Note: the PDK is modified. The flow below ran on ASAP7 with modified .lib files, in which the cells' delays, pin capacitances and power were randomly rescaled. The results are therefore not those of the original ASAP7. The other PDK files (.lef, .gds, wire RC) are unchanged.

$ cat config.mk
export PLATFORM = asap7
export DESIGN_NAME = ir_cmd_decoder
export DESIGN_NICKNAME = d
export VERILOG_FILES = /design/src/rtl/ir_pkg.sv /design/src/rtl/ir_hold_timer.sv /design/src/rtl/ir_cmd_decoder.sv
export SDC_FILE = /design/constraint.sdc
export NUM_CORES = 1
export LEC_CHECK = 0
export ABC_AREA = 1
export BC_NLDM_LIB_FILES = /design/modified/asap7sc7p5t_AO_RVT_FF_nldm_211120.lib /design/modified/asap7sc7p5t_INVBUF_RVT_FF_nldm_220122.lib /design/modified/asap7sc7p5t_OA_RVT_FF_nldm_211120.lib /design/modified/asap7sc7p5t_SIMPLE_RVT_FF_nldm_211120.lib /design/modified/asap7sc7p5t_SEQ_RVT_FF_nldm_220123.lib
export BUFFER_PORTS_ARGS = -buffer_cell BUFx2_ASAP7_75t_R
export CAP_MARGIN = 5
export CORE_AREA = 2 2 10 10.2
export CORNER = BC
export CTS_CLUSTER_DIAMETER = 30
export CTS_CLUSTER_SIZE = 8
export DETAILED_ROUTE_END_ITERATION = 8
export DIE_AREA = 0 0 12 12.2
export HOLD_SLACK_MARGIN = 3.0
export PLACE_DENSITY = 0.83
export RECOVER_POWER = 50
export SETUP_SLACK_MARGIN = 20.0
export SYNTH_ARGS = -nofsm -noshare
export SYNTH_HDL_FRONTEND = slang
export SYNTH_SLANG_ARGS = --single-unit
$ cat constraint.sdc
# times in ps, capacitances in fF
create_clock -name clk -period 690 [get_ports clk]
set_input_delay 69 -clock clk [delete_from_list [all_inputs] [get_ports clk]]
set_output_delay 69 -clock clk [all_outputs]
set_load 1 [all_outputs]
$ cat src/rtl/ir_pkg.sv
// Shared types and command codes for the IR remote command decoder.
package ir_pkg;

    typedef enum logic [2:0] {
        MOTION_STOP  = 3'd0,
        MOTION_FWD   = 3'd1,
        MOTION_LEFT  = 3'd2,
        MOTION_RIGHT = 3'd3
    } motion_t;

    typedef enum logic {
        IDLE = 1'b0,
        HELD = 1'b1
    } hold_state_t;

    localparam logic [7:0] IR_CODE_STOP   = 8'h0C;
    localparam logic [7:0] IR_CODE_FWD    = 8'h16;
    localparam logic [7:0] IR_CODE_LEFT   = 8'h14;
    localparam logic [7:0] IR_CODE_RIGHT  = 8'h18;
    localparam logic [7:0] IR_CODE_FAST   = 8'h1B;
    localparam logic [7:0] IR_CODE_SLOW   = 8'h1F;
    localparam logic [7:0] IR_CODE_TOGGLE = 8'h12;

    // Codes that latch as last_cmd and can be re-applied by a repeat.
    function automatic logic is_hold_code(input logic [7:0] code);
        return (code == IR_CODE_FWD)  || (code == IR_CODE_LEFT) ||
               (code == IR_CODE_RIGHT) || (code == IR_CODE_FAST) ||
               (code == IR_CODE_SLOW);
    endfunction

endpackage

$ cat src/rtl/ir_hold_timer.sv
// Key-hold timer: cleared on restart, counts while run is high, flags the last hold cycle.
module ir_hold_timer #(
    parameter int TIMEOUT_CYCLES = 5_400_000
) (
    input  logic clk,
    input  logic rst_n,
    input  logic restart,
    input  logic run,
    output logic expire
);
    localparam int CW = $clog2(TIMEOUT_CYCLES + 1);
    localparam logic [CW-1:0] LAST_COUNT = CW'(TIMEOUT_CYCLES - 1);

    logic [CW-1:0] count_q, count_d;

    assign expire = run && (count_q == LAST_COUNT);

    always_comb begin
        count_d = count_q;
        if (restart) begin
            count_d = '0;
        end else if (!run) begin
            count_d = '0;
        end else if (!expire) begin
            count_d = count_q + 1'b1;
        end
    end

    always_ff @(posedge clk or negedge rst_n) begin
        if (!rst_n) begin
            count_q <= '0;
        end else begin
            count_q <= count_d;
        end
    end

endmodule

$ cat src/rtl/ir_cmd_decoder.sv
// IR remote command decoder: NEC frames/repeats to motion, speed level and mode.
// Define IR_CMD_CHECK_EN to require a valid complement byte and matching address.
module ir_cmd_decoder
    import ir_pkg::*;
#(
    parameter int          SPEED_LEVELS   = 4,
    parameter int          SPEED_RESET    = 0,
    parameter int          TIMEOUT_CYCLES = 5_400_000,
    parameter logic [15:0] ADDR           = 16'h00FF
) (
    input  logic                            clk,
    input  logic                            rst_n,
    input  logic [31:0]                     ir_data,
    input  logic                            data_ready,
    input  logic                            ir_repeat,
    output motion_t                         motion,
    output logic [$clog2(SPEED_LEVELS)-1:0] speed,
    output logic                            auto_mode,
    output logic                            cmd_valid,
    output logic                            cmd_error
);
    localparam int SW = $clog2(SPEED_LEVELS);
    localparam logic [SW-1:0] SPEED_MAX  = SW'(SPEED_LEVELS - 1);
    localparam logic [SW-1:0] SPEED_INIT = SW'(SPEED_RESET);

    hold_state_t   state_q, state_d;
    motion_t       motion_q, motion_d;
    logic [SW-1:0] speed_q, speed_d;
    logic          auto_q, auto_d;
    logic [7:0]    last_q, last_d;
    logic          valid_q, valid_d;
    logic          error_q, error_d;

    logic       restart, expire, frame_ok, apply;
    logic [7:0] code, apply_code;

    assign code = ir_data[7:0];

`ifdef IR_CMD_CHECK_EN
    assign frame_ok = (ir_data[15:8] == ~ir_data[7:0]) && (ir_data[31:16] == ADDR);
`else
    logic unused_bits;
    assign unused_bits = ^{ir_data[31:8], ADDR};
    assign frame_ok    = 1'b1;
`endif

    ir_hold_timer #(.TIMEOUT_CYCLES(TIMEOUT_CYCLES)) u_hold_timer (
        .clk     (clk),
        .rst_n   (rst_n),
        .restart (restart),
        .run     (state_q == HELD),
        .expire  (expire)
    );

    // A frame outranks a simultaneous repeat, and any strobe outranks expiry.
    always_comb begin
        state_d    = state_q;
        motion_d   = motion_q;
        speed_d    = speed_q;
        auto_d     = auto_q;
        last_d     = last_q;
        valid_d    = 1'b0;
        error_d    = 1'b0;
        restart    = 1'b0;
        apply      = 1'b0;
        apply_code = code;

        if (data_ready) begin
            if (!frame_ok || !(is_hold_code(code) || code == IR_CODE_STOP ||
                               code == IR_CODE_TOGGLE)) begin
                motion_d = MOTION_STOP;
                state_d  = IDLE;
                error_d  = 1'b1;
            end else if (code == IR_CODE_STOP) begin
                motion_d = MOTION_STOP;
                state_d  = IDLE;
                valid_d  = 1'b1;
            end else if (code == IR_CODE_TOGGLE) begin
                auto_d   = !auto_q;
                motion_d = MOTION_STOP;
                state_d  = IDLE;
                valid_d  = 1'b1;
            end else if (!auto_q) begin
                apply = 1'b1;
            end
        end else if (ir_repeat && state_q == HELD && !auto_q) begin
            apply      = 1'b1;
            apply_code = last_q;
        end else if (expire) begin
            motion_d = MOTION_STOP;
            state_d  = IDLE;
        end

        if (apply) begin
            last_d  = apply_code;
            state_d = HELD;
            restart = 1'b1;
            valid_d = 1'b1;
            case (apply_code)
                IR_CODE_FWD:   motion_d = MOTION_FWD;
                IR_CODE_LEFT:  motion_d = MOTION_LEFT;
                IR_CODE_RIGHT: motion_d = MOTION_RIGHT;
                IR_CODE_FAST:  if (speed_q != SPEED_MAX) speed_d = speed_q + 1'b1;
                IR_CODE_SLOW:  if (speed_q != '0) speed_d = speed_q - 1'b1;
                default:       ;
            endcase
        end
    end

    always_ff @(posedge clk or negedge rst_n) begin
        if (!rst_n) begin
            state_q  <= IDLE;
            motion_q <= MOTION_STOP;
            speed_q  <= SPEED_INIT;
            auto_q   <= 1'b0;
            last_q   <= IR_CODE_STOP;
            valid_q  <= 1'b0;
            error_q  <= 1'b0;
        end else begin
            state_q  <= state_d;
            motion_q <= motion_d;
            speed_q  <= speed_d;
            auto_q   <= auto_d;
            last_q   <= last_d;
            valid_q  <= valid_d;
            error_q  <= error_d;
        end
    end

    assign motion    = motion_q;
    assign speed     = speed_q;
    assign auto_mode = auto_q;
    assign cmd_valid = valid_q;
    assign cmd_error = error_q;

endmodule

$ cat asap7_excerpts/config.mk
# Some lines of asap7/config.mk
# A value set with ?= is a default, which the design's own settings replace.
export DONT_USE_CELLS          = *x1p*_ASAP7* *xp*_ASAP7*
export DONT_USE_CELLS          += SDF* ICG*
export IO_PLACER_H             ?= M4
export IO_PLACER_V             ?= M5
export MIN_ROUTING_LAYER       ?= M2
export MIN_CLK_ROUTING_LAYER   ?= M4
export MAX_ROUTING_LAYER       ?= M7
$ cat asap7_excerpts/tech.lef
# Some lines of asap7/lef/asap7_tech_1x_201209.lef
LAYER M1
  TYPE ROUTING ;
  DIRECTION VERTICAL ;
  PITCH 0.036 ;
  WIDTH 0.018 ;
END M1
LAYER M2
  TYPE ROUTING ;
  DIRECTION HORIZONTAL ;
  WIDTH 0.018 ;
  PITCH 0.045 0.036 ;
END M2
LAYER M3
  TYPE ROUTING ;
  DIRECTION VERTICAL ;
  PITCH 0.036 ;
  WIDTH 0.018 ;
END M3
LAYER M4
  TYPE ROUTING ;
  DIRECTION HORIZONTAL ;
  PITCH 0.048 ;
  WIDTH 0.024 ;
END M4
LAYER M5
  TYPE ROUTING ;
  DIRECTION VERTICAL ;
  PITCH 0.048 ;
  WIDTH 0.024 ;
END M5
LAYER M6
  TYPE ROUTING ;
  DIRECTION HORIZONTAL ;
  PITCH 0.064 ;
  WIDTH 0.032 ;
END M6
LAYER M7
  TYPE ROUTING ;
  DIRECTION VERTICAL ;
  PITCH 0.064 ;
  WIDTH 0.032 ;
  TYPE ROUTING ;
  DIRECTION VERTICAL ;
END M7
# Some lines of asap7/lef/asap7sc7p5t_28_R_1x_220121a.lef
SITE asap7sc7p5t
  CLASS CORE ;
  SIZE 0.054 BY 0.270 ;
END asap7sc7p5t
$ cat asap7_excerpts/setRC.tcl
# Some lines of asap7/setRC.tcl
# Resistance in kohm and capacitance in fF, per um of wire. Final timing uses extracted values instead.
set_layer_rc -layer M2 -resistance 4.62311E-02 -capacitance 1.84542E-01
set_layer_rc -layer M3 -resistance 3.63251E-02 -capacitance 1.53955E-01
set_layer_rc -layer M4 -resistance 2.03083E-02 -capacitance 1.89434E-01
set_layer_rc -layer M5 -resistance 1.93005E-02 -capacitance 1.71593E-01
set_layer_rc -layer M6 -resistance 1.18619E-02 -capacitance 1.76146E-01
set_layer_rc -layer M7 -resistance 1.25311E-02 -capacitance 1.47030E-01
set_wire_rc -signal -resistance 3.23151E-02 -capacitance 1.73323E-01
set_wire_rc -clock -resistance 5.13971E-02 -capacitance 1.44549E-01
$ cat asap7_excerpts/modified/cells.lib
/* modified .lib (not the original values) */
/* Excerpt of the modified library that the flow read. It holds, for a selection of cell families,
   the type with the most instances after synthesis (run 1). Some cells of the worst setup path
   after synthesis (run 1) are included. Delay tables are given for some arcs of that path, cut to
   the rows and columns near its slews and loads. Where several tables fit an arc's edges, the
   slowest sets its delay; tables that set no delay on this path are left out. The other tables are
   samples, cut to their first index points. Units and nominal conditions, the same in each file,
   are given once. Everything else is left out. */
/* /design/modified/asap7sc7p5t_AO_RVT_FF_nldm_211120.lib (modified) */
library (asap7sc7p5t_AO_RVT_FF_nldm_211120) {
  delay_model : table_lookup;
  capacitive_load_unit (1,ff);
  leakage_power_unit : "1pW";
  time_unit : "1ps";
  voltage_unit : "1V";
  nom_voltage : 0.77;
  lu_table_template (delay_template_7x7_x1) {
    variable_1 : input_net_transition;
    variable_2 : total_output_net_capacitance;
  }
  cell (AOI21x1_ASAP7_75t_R) {
    area : 0.11664;
    leakage_power () {
      value : 92.1036;
    }
    pin (Y) {
      direction : output;
      function : "(!A1 * !B) + (!A2 * !B)";
      timing () {
        related_pin : "B";
        timing_sense : negative_unate;
        timing_type : combinational;
        when : "(A1 * !A2)";
        cell_rise (delay_template_7x7_x1) {
          index_1 ("10, 20");
          index_2 ("2.88, 5.76");
          values ( \
            "17.1977, 25.828", \
            "20.9217, 29.5908" \
          );
        }
      }
    }
    pin (A1) {
      direction : input;
      capacitance : 1.30178;
      rise_capacitance : 1.28444;
      fall_capacitance : 1.30178;
    }
    pin (A2) {
      direction : input;
      capacitance : 1.14426;
      rise_capacitance : 1.14328;
      fall_capacitance : 1.14426;
    }
    pin (B) {
      direction : input;
      capacitance : 1.3037;
      rise_capacitance : 1.3037;
      fall_capacitance : 1.30109;
    }
  }
}
/* /design/modified/asap7sc7p5t_INVBUF_RVT_FF_nldm_220122.lib (modified) */
library (asap7sc7p5t_INVBUF_RVT_FF_nldm_211120) {
  lu_table_template (delay_template_7x7_x1) {
    variable_1 : input_net_transition;
    variable_2 : total_output_net_capacitance;
  }
  cell (BUFx2_ASAP7_75t_R) {
    area : 0.0729;
    leakage_power () {
      value : 111.333;
    }
    pin (Y) {
      direction : output;
      function : "A";
    }
    pin (A) {
      direction : input;
      capacitance : 0.605894;
      rise_capacitance : 0.605894;
      fall_capacitance : 0.605541;
    }
  }
  cell (BUFx6f_ASAP7_75t_R) {
    area : 0.1458;
    pin (Y) {
      direction : output;
      function : "A";
      timing () {
        related_pin : "A";
        timing_sense : positive_unate;
        timing_type : combinational;
        cell_fall (delay_template_7x7_x1) {
          index_1 ("10, 20, 40");
          index_2 ("5.76, 11.52, 23.04");
          values ( \
            "18.5803, 22.0038, 28.0204", \
            "22.425, 25.7858, 31.7991", \
            "28.0116, 31.5282, 37.6712" \
          );
        }
      }
    }
    pin (A) {
      direction : input;
      capacitance : 1.39982;
      rise_capacitance : 1.39982;
      fall_capacitance : 1.3961;
    }
  }
  cell (INVx1_ASAP7_75t_R) {
    area : 0.04374;
    leakage_power () {
      value : 24.136;
    }
    pin (Y) {
      direction : output;
      function : "!A";
    }
    pin (A) {
      direction : input;
      capacitance : 0.642693;
      rise_capacitance : 0.642657;
      fall_capacitance : 0.642693;
    }
  }
  cell (INVx6_ASAP7_75t_R) {
    area : 0.11664;
    pin (Y) {
      direction : output;
      function : "!A";
      timing () {
        related_pin : "A";
        timing_sense : negative_unate;
        timing_type : combinational;
        cell_fall (delay_template_7x7_x1) {
          index_1 ("40, 80, 160");
          index_2 ("5.76, 11.52");
          values ( \
            "16.1595, 23.1756", \
            "20.0878, 29.4351", \
            "24.497, 36.9334" \
          );
        }
      }
    }
    pin (A) {
      direction : input;
      capacitance : 3.63454;
      rise_capacitance : 3.63454;
      fall_capacitance : 3.63239;
    }
  }
}
/* /design/modified/asap7sc7p5t_OA_RVT_FF_nldm_211120.lib (modified) */
library (asap7sc7p5t_OA_RVT_FF_nldm_211120) {
  lu_table_template (delay_template_7x7_x1) {
    variable_1 : input_net_transition;
    variable_2 : total_output_net_capacitance;
  }
  cell (OA21x2_ASAP7_75t_R) {
    area : 0.10206;
    leakage_power () {
      value : 92.3465;
    }
    pin (Y) {
      direction : output;
      function : "(A1 * B) + (A2 * B)";
      timing () {
        related_pin : "A1";
        timing_sense : positive_unate;
        timing_type : combinational;
        cell_rise (delay_template_7x7_x1) {
          index_1 ("5, 10");
          index_2 ("1.44, 2.88");
          values ( \
            "21.3031, 24.75", \
            "23.2937, 26.7413" \
          );
        }
      }
    }
    pin (A1) {
      direction : input;
      capacitance : 0.760579;
      rise_capacitance : 0.750448;
      fall_capacitance : 0.760579;
    }
    pin (A2) {
      direction : input;
      capacitance : 0.797643;
      rise_capacitance : 0.797643;
      fall_capacitance : 0.797558;
    }
    pin (B) {
      direction : input;
      capacitance : 0.782675;
      rise_capacitance : 0.782675;
      fall_capacitance : 0.77398;
    }
  }
}
/* /design/modified/asap7sc7p5t_SIMPLE_RVT_FF_nldm_211120.lib (modified) */
library (asap7sc7p5t_SIMPLE_RVT_FF_nldm_250407) {
  lu_table_template (delay_template_7x7) {
    variable_1 : input_net_transition;
    variable_2 : total_output_net_capacitance;
  }
  power_lut_template (power_template_7x7) {
    variable_1 : input_transition_time;
    variable_2 : total_output_net_capacitance;
  }
  cell (AND3x1_ASAP7_75t_R) {
    area : 0.08748;
    cell_leakage_power : 76.7339;
    leakage_power () {
      value : 76.7339;
    }
    pin (Y) {
      direction : output;
      function : "(A * B * C)";
      internal_power () {
        related_pin : "C";
        rise_power (power_template_7x7) {
          index_1 ("5, 10");
          index_2 ("0.72, 1.44, 2.88");
          values ( \
            "0.282457, 0.290128, 0.299384", \
            "0.274129, 0.281717, 0.291002" \
          );
        }
      }
    }
    pin (A) {
      direction : input;
      capacitance : 0.705588;
      rise_capacitance : 0.704616;
      fall_capacitance : 0.705588;
    }
    pin (B) {
      direction : input;
      capacitance : 0.661443;
      rise_capacitance : 0.661443;
      fall_capacitance : 0.649378;
    }
    pin (C) {
      direction : input;
      capacitance : 0.69705;
      rise_capacitance : 0.69705;
      fall_capacitance : 0.684156;
    }
  }
  cell (AND3x2_ASAP7_75t_R) {
    area : 0.10206;
    pin (Y) {
      direction : output;
      function : "(A * B * C)";
      timing () {
        related_pin : "C";
        timing_sense : positive_unate;
        timing_type : combinational;
        cell_rise (delay_template_7x7) {
          index_1 ("10, 20");
          index_2 ("2.88, 5.76");
          values ( \
            "24.9736, 29.9325", \
            "26.2783, 31.2287" \
          );
        }
      }
    }
    pin (A) {
      direction : input;
      capacitance : 0.706456;
      rise_capacitance : 0.705526;
      fall_capacitance : 0.706456;
    }
    pin (B) {
      direction : input;
      capacitance : 0.661322;
      rise_capacitance : 0.661322;
      fall_capacitance : 0.649458;
    }
    pin (C) {
      direction : input;
      capacitance : 0.697159;
      rise_capacitance : 0.697159;
      fall_capacitance : 0.68437;
    }
  }
  cell (NAND2x1_ASAP7_75t_R) {
    area : 0.08748;
    cell_leakage_power : 44.5439;
    leakage_power () {
      value : 44.5439;
    }
    pin (Y) {
      direction : output;
      function : "(!A) + (!B)";
    }
    pin (A) {
      direction : input;
      capacitance : 1.32715;
      rise_capacitance : 1.32715;
      fall_capacitance : 1.28573;
    }
    pin (B) {
      direction : input;
      capacitance : 1.32908;
      rise_capacitance : 1.3271;
      fall_capacitance : 1.32908;
    }
  }
  cell (NAND2x2_ASAP7_75t_R) {
    area : 0.1458;
    pin (Y) {
      direction : output;
      function : "(!A) + (!B)";
      timing () {
        related_pin : "B";
        timing_sense : negative_unate;
        timing_type : combinational;
        cell_rise (delay_template_7x7) {
          index_1 ("40, 80");
          index_2 ("5.76, 11.52, 23.04, 46.08");
          values ( \
            "36.0288, 50.4041, 74.6752, 122.711", \
            "48.4709, 67.3618, 96.3197, 144.934" \
          );
        }
      }
    }
    pin (A) {
      direction : input;
      capacitance : 2.58188;
      rise_capacitance : 2.58188;
      fall_capacitance : 2.50451;
    }
    pin (B) {
      direction : input;
      capacitance : 2.73276;
      rise_capacitance : 2.72808;
      fall_capacitance : 2.73276;
    }
  }
  cell (NOR2x1_ASAP7_75t_R) {
    area : 0.08748;
    cell_leakage_power : 54.5888;
    leakage_power () {
      value : 54.5888;
    }
    pin (Y) {
      direction : output;
      function : "(!A * !B)";
      timing () {
        related_pin : "A";
        timing_sense : negative_unate;
        timing_type : combinational;
        cell_rise (delay_template_7x7) {
          index_1 ("5, 10");
          index_2 ("0.72, 1.44, 2.88");
          values ( \
            "7.82545, 10.0042, 14.2655", \
            "9.23107, 11.4793, 15.762" \
          );
        }
      }
      internal_power () {
        related_pin : "B";
        rise_power (power_template_7x7) {
          index_1 ("5, 10, 20");
          index_2 ("0.72, 1.44");
          values ( \
            "0.372977, 0.381597", \
            "0.363394, 0.370542", \
            "0.3617, 0.365327" \
          );
        }
      }
    }
    pin (A) {
      direction : input;
      capacitance : 1.35091;
      rise_capacitance : 1.30541;
      fall_capacitance : 1.35091;
    }
    pin (B) {
      direction : input;
      capacitance : 1.3692;
      rise_capacitance : 1.3692;
      fall_capacitance : 1.36677;
    }
  }
  cell (OR2x2_ASAP7_75t_R) {
    area : 0.08748;
    cell_leakage_power : 71.5553;
    leakage_power () {
      value : 71.5553;
    }
    pin (Y) {
      direction : output;
      function : "(A) + (B)";
      timing () {
        related_pin : "A";
        timing_sense : positive_unate;
        timing_type : combinational;
        cell_rise (delay_template_7x7) {
          index_1 ("5, 10");
          index_2 ("1.44, 2.88, 5.76");
          values ( \
            "17.8546, 20.7987, 25.9889", \
            "19.8055, 22.742, 27.9417" \
          );
        }
      }
    }
    pin (A) {
      direction : input;
      capacitance : 0.838214;
      rise_capacitance : 0.819806;
      fall_capacitance : 0.838214;
    }
    pin (B) {
      direction : input;
      capacitance : 0.835181;
      rise_capacitance : 0.835181;
      fall_capacitance : 0.834348;
    }
  }
  cell (TIEHIx1_ASAP7_75t_R) {
    area : 0.04374;
    cell_leakage_power : 1.02917;
    leakage_power () {
      value : 1.02917;
    }
    pin (H) {
      direction : output;
      function : "1";
    }
  }
  cell (XOR2x2_ASAP7_75t_R) {
    area : 0.16038;
    cell_leakage_power : 203.459;
    leakage_power () {
      value : 203.459;
    }
    pin (Y) {
      direction : output;
      function : "(A * !B) + (!A * B)";
      timing () {
        related_pin : "A";
        timing_sense : non_unate;
        timing_type : combinational;
        cell_rise (delay_template_7x7) {
          index_1 ("5, 10");
          index_2 ("1.44, 2.88");
          values ( \
            "25.3486, 28.1855", \
            "26.9587, 29.8002" \
          );
        }
      }
    }
    pin (A) {
      direction : input;
      capacitance : 1.13524;
      rise_capacitance : 1.04734;
      fall_capacitance : 1.13524;
    }
    pin (B) {
      direction : input;
      capacitance : 1.23318;
      rise_capacitance : 1.23318;
      fall_capacitance : 1.22573;
    }
  }
}
/* /design/modified/asap7sc7p5t_SEQ_RVT_FF_nldm_220123.lib (modified) */
library (asap7sc7p5t_SEQ_RVT_FF_nldm_220123) {
  lu_table_template (delay_template_7x7) {
    variable_1 : input_net_transition;
    variable_2 : total_output_net_capacitance;
  }
  power_lut_template (passive_power_template_7x1) {
    variable_1 : input_transition_time;
  }
  cell (DFFASRHQNx1_ASAP7_75t_R) {
    area : 0.37908;
    leakage_power () {
      value : 183.044;
    }
    pin (QN) {
      direction : output;
      function : "IQN";
      timing () {
        related_pin : "CLK";
        timing_sense : non_unate;
        timing_type : rising_edge;
        cell_rise (delay_template_7x7) {
          index_1 ("5, 10");
          index_2 ("0.72, 1.44");
          values ( \
            "46.1799, 50.5947", \
            "48.0738, 52.5012" \
          );
        }
      }
    }
    pin (CLK) {
      direction : input;
      capacitance : 0.593719;
      rise_capacitance : 0.593719;
      fall_capacitance : 0.59349;
      internal_power () {
        when : "(!D * !RESETN * !SETN * !QN)";
        rise_power (passive_power_template_7x1) {
          index_1 ("5, 10");
          values ( \
            "0.20739, 0.204389" \
          );
        }
      }
    }
    pin (D) {
      direction : input;
      capacitance : 0.735646;
      rise_capacitance : 0.735646;
      fall_capacitance : 0.732203;
    }
    pin (RESETN) {
      direction : input;
      capacitance : 0.947433;
      rise_capacitance : 0.947433;
      fall_capacitance : 0.944358;
    }
    pin (SETN) {
      direction : input;
      capacitance : 1.37406;
      rise_capacitance : 1.37129;
      fall_capacitance : 1.37406;
    }
    ff (IQN,IQNN) {
      clear : "!SETN";
      clocked_on : "CLK";
      next_state : "!D";
      preset : "!RESETN";
    }
  }
}
Results with the modified .lib:
# [The excerpt's cells in the synthesized netlist (run 1)]
[synth_cell_usage] lib_cell="INVx1" count=53 total_area_um2=2.318
[synth_cell_usage] lib_cell="DFFASRHQNx1" count=40 total_area_um2=15.163
[synth_cell_usage] lib_cell="NOR2x1" count=39 total_area_um2=3.412
[synth_cell_usage] lib_cell="AND3x1" count=33 total_area_um2=2.887
[synth_cell_usage] lib_cell="AOI21x1" count=21 total_area_um2=2.449
[synth_cell_usage] lib_cell="NAND2x1" count=8 total_area_um2=0.700
[synth_cell_usage] lib_cell="XOR2x2" count=6 total_area_um2=0.962
[synth_cell_usage] lib_cell="OA21x2" count=6 total_area_um2=0.612
[synth_cell_usage] lib_cell="BUFx2" count=5 total_area_um2=0.364
[synth_cell_usage] lib_cell="OR2x2" count=2 total_area_um2=0.175
[synth_cell_usage] lib_cell="BUFx6f" count=1 total_area_um2=0.146
[synth_cell_usage] lib_cell="NAND2x2" count=1 total_area_um2=0.146
[synth_cell_usage] lib_cell="INVx6" count=1 total_area_um2=0.117
[synth_cell_usage] lib_cell="AND3x2" count=1 total_area_um2=0.102
[synth_cell_usage] lib_cell="TIEHIx1" count=1 total_area_um2=0.044
[synth_cell_usage] lib_cell="types not in the excerpt (12)" count=78 total_area_um2=7.640
[synth_cell_usage] lib_cell="total" count=296 total_area_um2=37.237

# [Worst setup path after synthesis (run 1), arc by arc]
# No wires, ideal clock.
[synth_launch] kind="input -> register" input_arrival_ps=69.0
[synth_arcs] lib_cell="INVx1" arc="A -> Y" edges="fall -> rise" in_slew_ps=0.0 load_fF=1.39 arc_delay_ps=8.3 out_arrival_ps=77.3
[synth_arcs] lib_cell="AND3x2" arc="C -> Y" edges="rise -> rise" in_slew_ps=14.1 load_fF=4.62 arc_delay_ps=28.5 out_arrival_ps=105.8
[synth_arcs] lib_cell="INVx2" arc="A -> Y" edges="rise -> fall" in_slew_ps=20.2 load_fF=1.30 arc_delay_ps=10.5 out_arrival_ps=116.3
[synth_arcs] lib_cell="AOI21x1" arc="B -> Y" edges="fall -> rise" in_slew_ps=12.2 load_fF=5.30 arc_delay_ps=25.3 out_arrival_ps=141.6
[synth_arcs] lib_cell="AOI21x1" arc="A1 -> Y" edges="rise -> fall" in_slew_ps=42.0 load_fF=11.34 arc_delay_ps=45.5 out_arrival_ps=187.1
[synth_arcs] lib_cell="NAND2x2" arc="B -> Y" edges="fall -> rise" in_slew_ps=68.6 load_fF=13.45 arc_delay_ps=67.1 out_arrival_ps=254.2
[synth_arcs] lib_cell="INVx6" arc="A -> Y" edges="rise -> fall" in_slew_ps=86.1 load_fF=5.82 arc_delay_ps=20.5 out_arrival_ps=274.8
[synth_arcs] lib_cell="BUFx6f" arc="A -> Y" edges="fall -> fall" in_slew_ps=29.7 load_fF=6.84 arc_delay_ps=25.8 out_arrival_ps=300.5
[synth_arcs] lib_cell="AO21x2" arc="A1 -> Y" edges="fall -> fall" in_slew_ps=12.4 load_fF=0.73 arc_delay_ps=21.5 out_arrival_ps=322.1
[synth_path_end] arrival_time_ps=322.1 t_required_ps=683.1 setup_slack_ps=361.0

Results with the modified .lib:
==> results of run 1 <==
## through the flow
step	setup WS, ps	area (sq um)	power, uW
2_1_floorplan	361.0	38.94	69.91
3_3_place_gp	291.6	41.60	75.95
3_5_place_dp	289.9	41.60	76.79
4_1_cts	312.8	42.14	117.5
5_1_grt	296.0	42.09	122.3
6_report	308.0	42.09	116.6
## report_power, final
part / internal [uW] / switching [uW]
Combinational: 8.40 / 20.8
Clock: 8.30 / 32.7
Sequential: 41.2 / 5.11
## worst min-delay path by stage
stage                from                  endpoint  slack, ps  cells after the start
2_1_floorplan       rst_n                 last_q[2]         37                      0
3_3_place_gp    last_q[6]                 last_q[6]         47                      1
3_5_place_dp    last_q[5]                 last_q[5]         48                      1
4_1_cts        data_ready                 auto_mode         43                      3
5_1_grt        data_ready                 auto_mode         42                      3
6_report            rst_n  u_hold_timer.count_q[11]         41                      1
## cell families after synthesis
kind of cell / share of synthesized area (%)
AO/OA/AOI/OAI: 16.33
XOR/XNOR: 3.446
flip-flops: 40.72
buffers and inverters: 8.614
AND/OR/NAND/NOR: 30.78
other: 0.1175
## cell usage after synthesis (6+ instances only)
library cell and count:
AOI21x1 21, AND3x1 33, NAND2x1 8, OA21x2 6, XOR2x2 6, INVx1 53
DFFASRHQNx1 40, AND2x2 22, AND4x1 17, AO21x1 21, NOR2x1 39
## cell type report
cell class | instances | share of cell area, %
multi-input cells | 191 | 44.72
flip-flops and latches | 40 | 36.02
inverters | 58 | 6.304
tie cells | 40 | 4.157
well taps | 58 | 4.018
repair buffers | 20 | 3.498
clock buffers | 5 | 0.8659
clock inverters | 2 | 0.4157
## state kept, by name, indices dropped and copies added, names as in the netlist
name                  flops
auto_mode                 1
u_hold_timer.count_q     23
cmd_error                 1
last_q                    8
state_q                   1
speed                     2
motion                    3
cmd_valid                 1
## per-layer routing
metal / GRT usage (%) / vias to the layer above / share of wire [%]
M7: 0 / - / 0
M6: 0 / 0 / 0
M5: 1.801 / 0 / 4.6
M4: 1.434 / 18 / 7.8
M3: 10.52 / 117 / 51
M2: 10.53 / 1395 / 37
M1: - / 1035 / -
==> impl_metrics.tcl, run 1 <==
set metrics [dict create \
    hold_ws_ps 40.66 \
    drt_wl_total_um 593 \
    cts_root_buf "BUFx2" \
    yosys.area.top_type "DFFASRHQNx1" \
    ys_types 27 \
    cts_resized 0 \
    crit_type "flop to flop" \
    crit_path_start "state_q" \
    drt_iter0_markers 81 \
    async_flop_share_pct 100.0 \
    maxSlewViolCount 0 \
    vias_per_cell 6.196 \
    critPathBufInv 2 \
    boundaryPins 44 \
    layout_common_cells "54 x INVx1, 40 x DFFASRHQNx1, 40 x TIEHIx1" \
    die_w_um 12 \
    clk_latency_ps 53 \
    yosysWarnings 1 \
    wl_m2_um 218 \
    relSlewSlack_pct 43.51 \
    die_h_um 12.20 \
    place.port_buffers 19 \
    final_antenna_net_count 0 \
    wl_m3_um 301 \
    reg2reg_slack_ps 308 \
    overflow 0 \
    final_nets 392 \
    endpoint_kind "flop" \
    timing.rr.end "motion[0]" \
    grt_pass1_wl_um 1007 \
    dieArea_sq_um 146.4 \
    cp_data_required_time_ps 724 \
    cts_tree "built" \
    finalCritPeriodShare_pct 55.36 \
    route.detailed.drc 0 \
    reg2reg_depth 7 \
    max_stage_delay_ps 94 \
    drt_pass1_iterations 3 \
    skew_ps 5.800 \
    crit_family "buffers and inverters" \
    num_rows 29 \
    cp.depth 7 \
    synth_area_leaders "DFFASRHQNx1 41%, NOR2x1 9.2%, AND3x1 7.8%" \
    ff_latch_area_sq_um 15.16 \
    period_minus_slack_ps 382.0 \
    finalSetupTns_ps 0 \
    ys.flop_type "DFFASRHQNx1" \
    crit_chain "INVx1 > AND3x1 > AOI21x1 > INVx1 > AND3x1 > NOR2x1 > NAND2x1" \
    hp-class "primary input to async pin" \
    vias 2565 \
    finalNonFillerCells 414 \
    clock_sinks 40 \
    first_global_vias 2414 \
    ys_seq_elements 40 \
    start_util_pct 59.91 \
    syn_area_sq_um 37.24 \
    hold_viol_final 0 \
    wl_m4_um 46 \
    crit_slowest_cell "INVx1" \
    dp.final_hpwl_um 468.6 \
    critPathCapture "motion[0]" \
    cts_hold_buffers 0 \
    synth_top_area_share_pct 40.72 \
    startpoint_type "flop" \
    cts_setup_buffers 0 \
    ys_seq_area_share_pct 40.72 \
    cts-buffers-inserted 5 \
    multiInputGateArea_sq_um 18.82 \
    final_util_pct 67.72 \
    outcome "complete, no violations" \
    syn_to_final_growth_pct 13.04 \
    grt_start_max_net_pins 41 \
    avgSynthCellArea_sq_um 0.1258 \
    gp_congestion 0.5635 \
    coreArea_sq_um 62.15 \
    grt_usage_pct 5.008 \
    placed_cells 407 \
    power-per-cell-area_nw_per_um2 2770 \
    maxCapViolCount 0 \
    worstMarginPinSlew_ps 180.8 \
    finalSetupViolCount 0 \
    clockBufferDepth 2 \
    p_leak_uw 0.02172 \
    cp.arrival_ps 416 \
    n_antenna_cell 0 \
    postSynthCellCount 296 \
    clock.fmax_mhz 2618 \
    critPathMaxFanout 13 \
    wire_per_inst_um 1.432 \
    final_common_cell "INVx1" \
    rsz0062_at_grt "false" \
    clkTransAtPathRegs_ps 39 \
    ir_drop_v 0.0008217 \
    drive_above_1_share_pct 20.51 \
    reg2reg_from "state_q" \
    fillers 361 \
    htreeDepth 2 \
]
(Power assumes the default switching activity.)
==> run 2, diff against run 1 <==
--- a/config.mk
+++ b/config.mk
@@ -9,14 +9,14 @@
 export BC_NLDM_LIB_FILES = /design/modified/asap7sc7p5t_AO_RVT_FF_nldm_211120.lib /design/modified/asap7sc7p5t_INVBUF_RVT_FF_nldm_220122.lib /design/modified/asap7sc7p5t_OA_RVT_FF_nldm_211120.lib /design/modified/asap7sc7p5t_SIMPLE_RVT_FF_nldm_211120.lib /design/modified/asap7sc7p5t_SEQ_RVT_FF_nldm_220123.lib
 export BUFFER_PORTS_ARGS = -buffer_cell BUFx2_ASAP7_75t_R
 export CAP_MARGIN = 5
-export CORE_AREA = 2 2 10 10.2
+export CORE_AREA = 2 2 10.2 10.4
 export CORNER = BC
 export CTS_CLUSTER_DIAMETER = 30
 export CTS_CLUSTER_SIZE = 8
 export DETAILED_ROUTE_END_ITERATION = 8
-export DIE_AREA = 0 0 12 12.2
+export DIE_AREA = 0 0 12.2 12.4
 export HOLD_SLACK_MARGIN = 3.0
-export PLACE_DENSITY = 0.83
+export PLACE_DENSITY = 0.8
 export RECOVER_POWER = 50
 export SETUP_SLACK_MARGIN = 20.0
 export SYNTH_ARGS = -nofsm -noshare
==> constraint.sdc (replaced) <==
# times in ps, capacitances in fF
create_clock -name clk -period 380 [get_ports clk]
set_input_delay 38 -clock clk [delete_from_list [all_inputs] [get_ports clk]]
set_output_delay 38 -clock clk [all_outputs]
set_load 1 [all_outputs]
Results with the modified .lib:
==> impl_metrics.tcl, run 2 (same netlist as run 1, synthesis figures left out) <==
set metrics [dict create \
    hp-class "primary input to async pin" \
    boundaryPins 44 \
    htreeDepth 2 \
    dieArea_sq_um 151.3 \
    coreArea_sq_um 65.61 \
    maxCapViolCount 0 \
    place.port_buffers 19 \
    finalSetupTns_ps 0 \
    grt_start_max_net_pins 41 \
    power-per-cell-area_nw_per_um2 5109 \
    num_rows 30 \
    max_flop_register "u_hold_timer.count_q" \
    finalCritPeriodShare_pct 77.19 \
    relSlewSlack_pct 39.81 \
    wire_per_inst_um 1.449 \
    cts-buffers-inserted 5 \
    endpoint_kind "flop" \
    final_antenna_net_count 0 \
    final_nets 396 \
    gp_congestion 0.5552 \
    final_common_cell "INVx1" \
    largest_register_ffs 23 \
    outcome "complete, no violations" \
    drt_wl_total_um 610 \
    dp.final_hpwl_um 470 \
    route.detailed.drc 0 \
    first_global_vias 2344 \
    ff_latch_area_sq_um 15.16 \
    wl_m4_um 39 \
    wl_m2_um 242 \
    grt_pass1_wl_um 1032 \
    vias_per_cell 6.105 \
    max_stage_delay_ps 57 \
    finalSetupViolCount 0 \
    n_antenna_cell 0 \
    clockBufferDepth 2 \
    skew_ps 5.344 \
    clock.fmax_mhz 3409 \
    crit_chain "INVx1 > AND3x1 > AOI21x1 > NOR2x1 > AND2x2 > AND2x2 > AND3x1 > INVx1 > AND2x2 > AOI21x1" \
    wl_m3_um 302 \
    maxSlewViolCount 0 \
    syn_to_final_growth_pct 14.37 \
    grt_usage_pct 5.055 \
    clock_sinks 40 \
    cts_resized 0 \
    p_leak_uw 0.02240 \
    multiInputGateArea_sq_um 18.82 \
    cts_setup_buffers 0 \
    die_h_um 12.40 \
    crit_type "flop to flop" \
    critPathMaxFanout 10 \
    vias 2570 \
    clk_latency_ps 54 \
    drive_above_1_share_pct 21.61 \
    start_util_pct 56.76 \
    worstMarginPinSlew_ps 192.6 \
    finish.instance_area_sq_um 42.59 \
    overflow 0 \
    path_common_cell "AND2x2" \
    layout_common_cells "54 x INVx1, 40 x DFFASRHQNx1, 40 x TIEHIx1" \
    drt_iter0_markers 88 \
    rsz0062_at_grt "false" \
    final_util_pct 64.91 \
    fillers 376 \
    drt_pass1_iterations 3 \
    cts_root_buf "BUFx2" \
    placed_cell_area_sq_um 42.01 \
    crit_slowest_cell "DFFASRHQNx1" \
    die_w_um 12.20 \
    cp.arrival_ps 334 \
    cts_hold_buffers 0 \
    period_minus_slack_ps 293.3 \
    startpoint_type "flop" \
    cts_tree "built" \
    clkTransAtPathRegs_ps 41 \
    ir_drop_v 0.001531 \
    hold_viol_final 0 \
    cp_data_required_time_ps 420 \
]
-- run 2: area by class of cell --
type	count	share of cell area [%]
Inverter	58	6.231
Clock buffer	5	0.8559
Tap cell	60	4.108
Timing Repair Buffer	24	4.279
Clock inverter	3	0.6162
Tie cell	40	4.108
Sequential cell	40	35.60
Multi-Input combinational cell	191	44.20
-- run 2: power breakdown --
| group | internal, uW | total [uW] | switching [uW] | leakage [uW] |
|---|---|---|---|---|
| logic | 15.5 | 53.4 | 37.9 | 0.0180 |
| registers | 74.8 | 84.2 | 9.32 | 0.00399 |
| clock network | 16.5 | 80.0 | 63.5 | 0.000423 |
| total | 107 | 218 | 111 | 0.0224 |
-- run 2: routing by layer --
layer	vias to the layer above	global-route usage [%]	part of all wire, %
M1	1044	-	-
M2	1405	11.21	40
M3	100	10.27	50
M4	21	1.387	6.4
M5	0	1.717	4.3
M6	0	0	0
M7	-	0	0
-- run 2: worst paths after layout --
path / start / endpoint / slack [ps] / cells after the start
min: rst_n / u_hold_timer.count_q[11] / 5 / 1
min reg2reg: last_q[6] / last_q[6] / 46 / 1
max in group asynchronous: rst_n / last_q[3] / 282 / 1
max: state_q / speed[1] / 87 / 10
min in group clk: data_ready / auto_mode / 11 / 3
max reg2reg: state_q / speed[1] / 87 / 10
-- run 2: stage by stage --
| stage | worst slack [ps] | instances | hold WS (ps) | power (uW) |
|---|---|---|---|---|
| floorplan | 81.99 | 335 | 5.760 | 126.9 |
| global placement | 89.51 | 413 | 46.71 | 138.5 |
| detailed placement | 86.88 | 413 | 47.84 | 139.8 |
| CTS | 88.25 | 421 | 10.07 | 218.8 |
| global route | 75.29 | 421 | 7.369 | 228.2 |
| finish | 86.67 | 421 | 5.158 | 217.6 |
-- run 2: worst max-delay path, delay by kind of cell, from the launching register on --
| kind | cells | cell delay, ps |
|---|---|---|
| DFF | 1 | 57 |
| and+or+nand+nor | 6 | 155 |
| buffers and inverters | 2 | 38 |
| AOI/OAI and AO/OA | 2 | 27 |
==> run 3, diff against run 2 <==
--- a/config.mk
+++ b/config.mk
@@ -5,18 +5,18 @@
 export SDC_FILE = /design/constraint.sdc
 export NUM_CORES = 1
 export LEC_CHECK = 0
-export ABC_AREA = 1
+export ABC_AREA = 0
 export BC_NLDM_LIB_FILES = /design/modified/asap7sc7p5t_AO_RVT_FF_nldm_211120.lib /design/modified/asap7sc7p5t_INVBUF_RVT_FF_nldm_220122.lib /design/modified/asap7sc7p5t_OA_RVT_FF_nldm_211120.lib /design/modified/asap7sc7p5t_SIMPLE_RVT_FF_nldm_211120.lib /design/modified/asap7sc7p5t_SEQ_RVT_FF_nldm_220123.lib
 export BUFFER_PORTS_ARGS = -buffer_cell BUFx2_ASAP7_75t_R
 export CAP_MARGIN = 5
-export CORE_AREA = 2 2 10.2 10.4
+export CORE_AREA = 2 2 10.4 10.6
 export CORNER = BC
 export CTS_CLUSTER_DIAMETER = 30
 export CTS_CLUSTER_SIZE = 8
 export DETAILED_ROUTE_END_ITERATION = 8
-export DIE_AREA = 0 0 12.2 12.4
+export DIE_AREA = 0 0 12.4 12.6
 export HOLD_SLACK_MARGIN = 3.0
-export PLACE_DENSITY = 0.8
+export PLACE_DENSITY = 0.77
 export RECOVER_POWER = 50
 export SETUP_SLACK_MARGIN = 20.0
 export SYNTH_ARGS = -nofsm -noshare
==> constraint.sdc (replaced) <==
# times in ps, capacitances in fF
create_clock -name clk -period 260 [get_ports clk]
set_input_delay 26 -clock clk [delete_from_list [all_inputs] [get_ports clk]]
set_output_delay 26 -clock clk [all_outputs]
set_load 1 [all_outputs]
Results with the modified .lib:
==> impl_metrics.tcl, run 3 <==
set metrics [dict create \
    synth.most_common_cell "DFFASRHQNx1" \
    drt_pass1_iterations 3 \
    rsz0062_at_grt "true" \
    wire_per_inst_um 1.596 \
    hold_viol_final 0 \
    dieArea_sq_um 156.2 \
    final_common_cell "BUFx3" \
    clock_sinks 40 \
    overflow 0 \
    relSlewSlack_pct 56.55 \
    power.total_uw 323.2 \
    vias 2771 \
    dr.max_layer_used "M5" \
    finalCritPeriodShare_pct 113.9 \
    timing.rr.end "u_hold_timer.count_q[13]" \
    drt_wl_total_um 718 \
    ys_seq_area_share_pct 42.90 \
    clockBufferDepth 2 \
    die_w_um 12.40 \
    cts_tree "built" \
    clkTransAtPathRegs_ps 39 \
    placed_cells 431 \
    reg2reg_from "u_hold_timer.count_q[0]" \
    skew_ps 5.488 \
    reg2reg_depth 6 \
    critPathMaxFanout 4 \
    wl_m4_um 42 \
    startpoint_type "flop" \
    grt_start_max_net_pins 30 \
    place.port_buffers 19 \
    final_antenna_net_count 0 \
    outcome "complete, but fails checks" \
    ys.flop_type "DFFASRHQNx1" \
    hp-class "primary input to async pin" \
    start_util_pct 50.78 \
    max_flop_register "u_hold_timer.count_q" \
    ir_drop_v 0.002487 \
    avgSynthCellArea_sq_um 0.1414 \
    num_rows 31 \
    route.detailed.drc 0 \
    coreArea_sq_um 69.60 \
    cp.arrival_ps 332 \
    die_h_um 12.60 \
    boundaryPins 44 \
    syn_to_final_growth_pct 38.24 \
    drt_iter0_markers 126 \
    post-place-ws_ps -20.90 \
    finalNonFillerCells 450 \
    grt_pass1_wl_um 1180 \
    ys_seq_elements 40 \
    final_util_pct 70.19 \
    synth_area_leaders "DFFASRHQNx1 43%, AND3x1 5.7%, OAI21x1 4.3%" \
    syn_area_sq_um 35.34 \
    ys_types 37 \
    cp_data_required_time_ps 296 \
    dp.final_hpwl_um 551.9 \
    period_minus_slack_ps 296.1 \
    power-per-cell-area_nw_per_um2 6615 \
    first_global_vias 2638 \
    violations "setup timing" \
    htreeDepth 2 \
    postSynthCellCount 250 \
    drive_above_1_share_pct 45.10 \
    gp_congestion 0.5767 \
    wl_m3_um 414 \
    finalSetupViolCount 27 \
    hold_ws_ps 0.7777 \
    largest_register_ffs 23 \
    wl_m2_um 242 \
    reg2reg_slack_ps -36 \
    worstMarginPinSlew_ps 139.0 \
    vias_per_cell 6.158 \
    async_flop_share_pct 100.0 \
    n_antenna_cell 0 \
    layout_common_cells "71 x BUFx3, 40 x DFFASRHQNx1, 40 x TIEHIx1" \
    p_leak_uw 0.03308 \
    fillers 372 \
    cts-buffers-inserted 5 \
    maxSlewViolCount 0 \
    clk_latency_ps 53 \
    yosysWarnings 1 \
    yosys.area.top_type "DFFASRHQNx1" \
    endpoint_kind "flop" \
    grt_usage_pct 5.625 \
    crit_type "flop to flop" \
    synth_common_cells "40 x DFFASRHQNx1, 24 x INVx1, 23 x AND3x1" \
    cts_root_buf "BUFx2" \
    fin_ws_ps -36.10 \
    maxCapViolCount 0 \
    final_nets 423 \
    clock.fmax_mhz 3377 \
    synth_top_area_share_pct 42.90 \
]
==> run 3: cell types whose count changed after synthesis, moves of 8 or more <==
cell / before / now
OR4x1: 0 / 13
AND4x1: 17 / 6
AO21x1: 21 / 7
AOI21x1: 21 / 5
NAND2x1: 8 / 17
INVx1: 53 / 24
OAI21x1: 5 / 13
OR3x1: 0 / 17
AND2x2: 22 / 10
AND3x1: 33 / 23
NOR2x1: 39 / 9
==> run 3: kinds of logic after synthesis <==
logic type | count (synthesis) | share of synthesized area [%]
buf+inv | 38 | 6.229
xor+xnor | 6 | 2.723
flops | 40 | 42.90
simple gates | 122 | 33.46
compound gates | 43 | 14.56
other cells | 1 | 0.1238
==> run 3: power breakdown <==
| part | internal, uW | switching [uW] | total [uW] |
|---|---|---|---|
| Combinational | 31.2 | 51.9 | 83.2 |
| Sequential | 106 | 20.4 | 127 |
| Clock | 24.7 | 88.7 | 113 |
| Total | 162 | 161 | 323 |
==> run 3: how the worst max path moves through the flow <==
stage | from | endpoint | slack (ps) | cells past startpoint
floorplan | u_hold_timer.count_q[2] | u_hold_timer.count_q[21] | -57 | 6
global placement | u_hold_timer.count_q[3] | u_hold_timer.count_q[13] | -21 | 6
detailed placement | u_hold_timer.count_q[1] | u_hold_timer.count_q[13] | -21 | 6
CTS | u_hold_timer.count_q[0] | u_hold_timer.count_q[13] | -32 | 6
global route | u_hold_timer.count_q[1] | u_hold_timer.count_q[13] | -42 | 6
finish | u_hold_timer.count_q[0] | u_hold_timer.count_q[13] | -36 | 6
==> run 3: final cells by class <==
cell class	instances	area, sq um	share of cell area (%)
Clock buffer	6	0.4374	0.8953
Sequential cell	40	15.16	31.04
Timing Repair Buffer	104	9.462	19.37
Clock inverter	2	0.1604	0.3283
Tap cell	62	1.808	3.700
Multi-Input combinational cell	171	18.91	38.70
Tie cell	40	1.750	3.581
Inverter	25	1.166	2.387
==> run 3: metal layers <==
| metal | track usage (%) | up-vias |
|---|---|---|
| M1 | - | 1110 |
| M3 | 13.19 | 109 |
| M4 | 1.520 | 18 |
| M6 | 0 | 0 |
| M7 | 0 | - |
| M5 | 1.379 | 0 |
| M2 | 10.82 | 1534 |
==> run 3: per-stage QoR <==
step	setup TNS, ps	area, sq um
after global placement	-197.5	46.07
after global routing	-605.6	48.86
after detailed placement	-217.8	46.07
final	-445.1	48.86
after CTS	-363.8	47.46
after floorplan	-539.3	37.51
==> run 3: critical path: stages, from the launching register on <==
cell and delay (ps):
DFFASRHQNx1 64, OR4x2 46, OR4x2 50, OR3x4 48, OR3x1 33, NAND2x1 17
AND3x1 20
==> run 3: timing repair <==
| item | in CTS | in global routing |
|---|---|---|
| setup buffers | 4 | 6 |
| hold buffers | 1 | 0 |
| pin swaps | 18 | 17 |
| endpoints found under the hold margin | 26 | 0 |
| endpoints found under the setup margin | 32 | 33 |
| gates resized for setup | 8 | 16 |
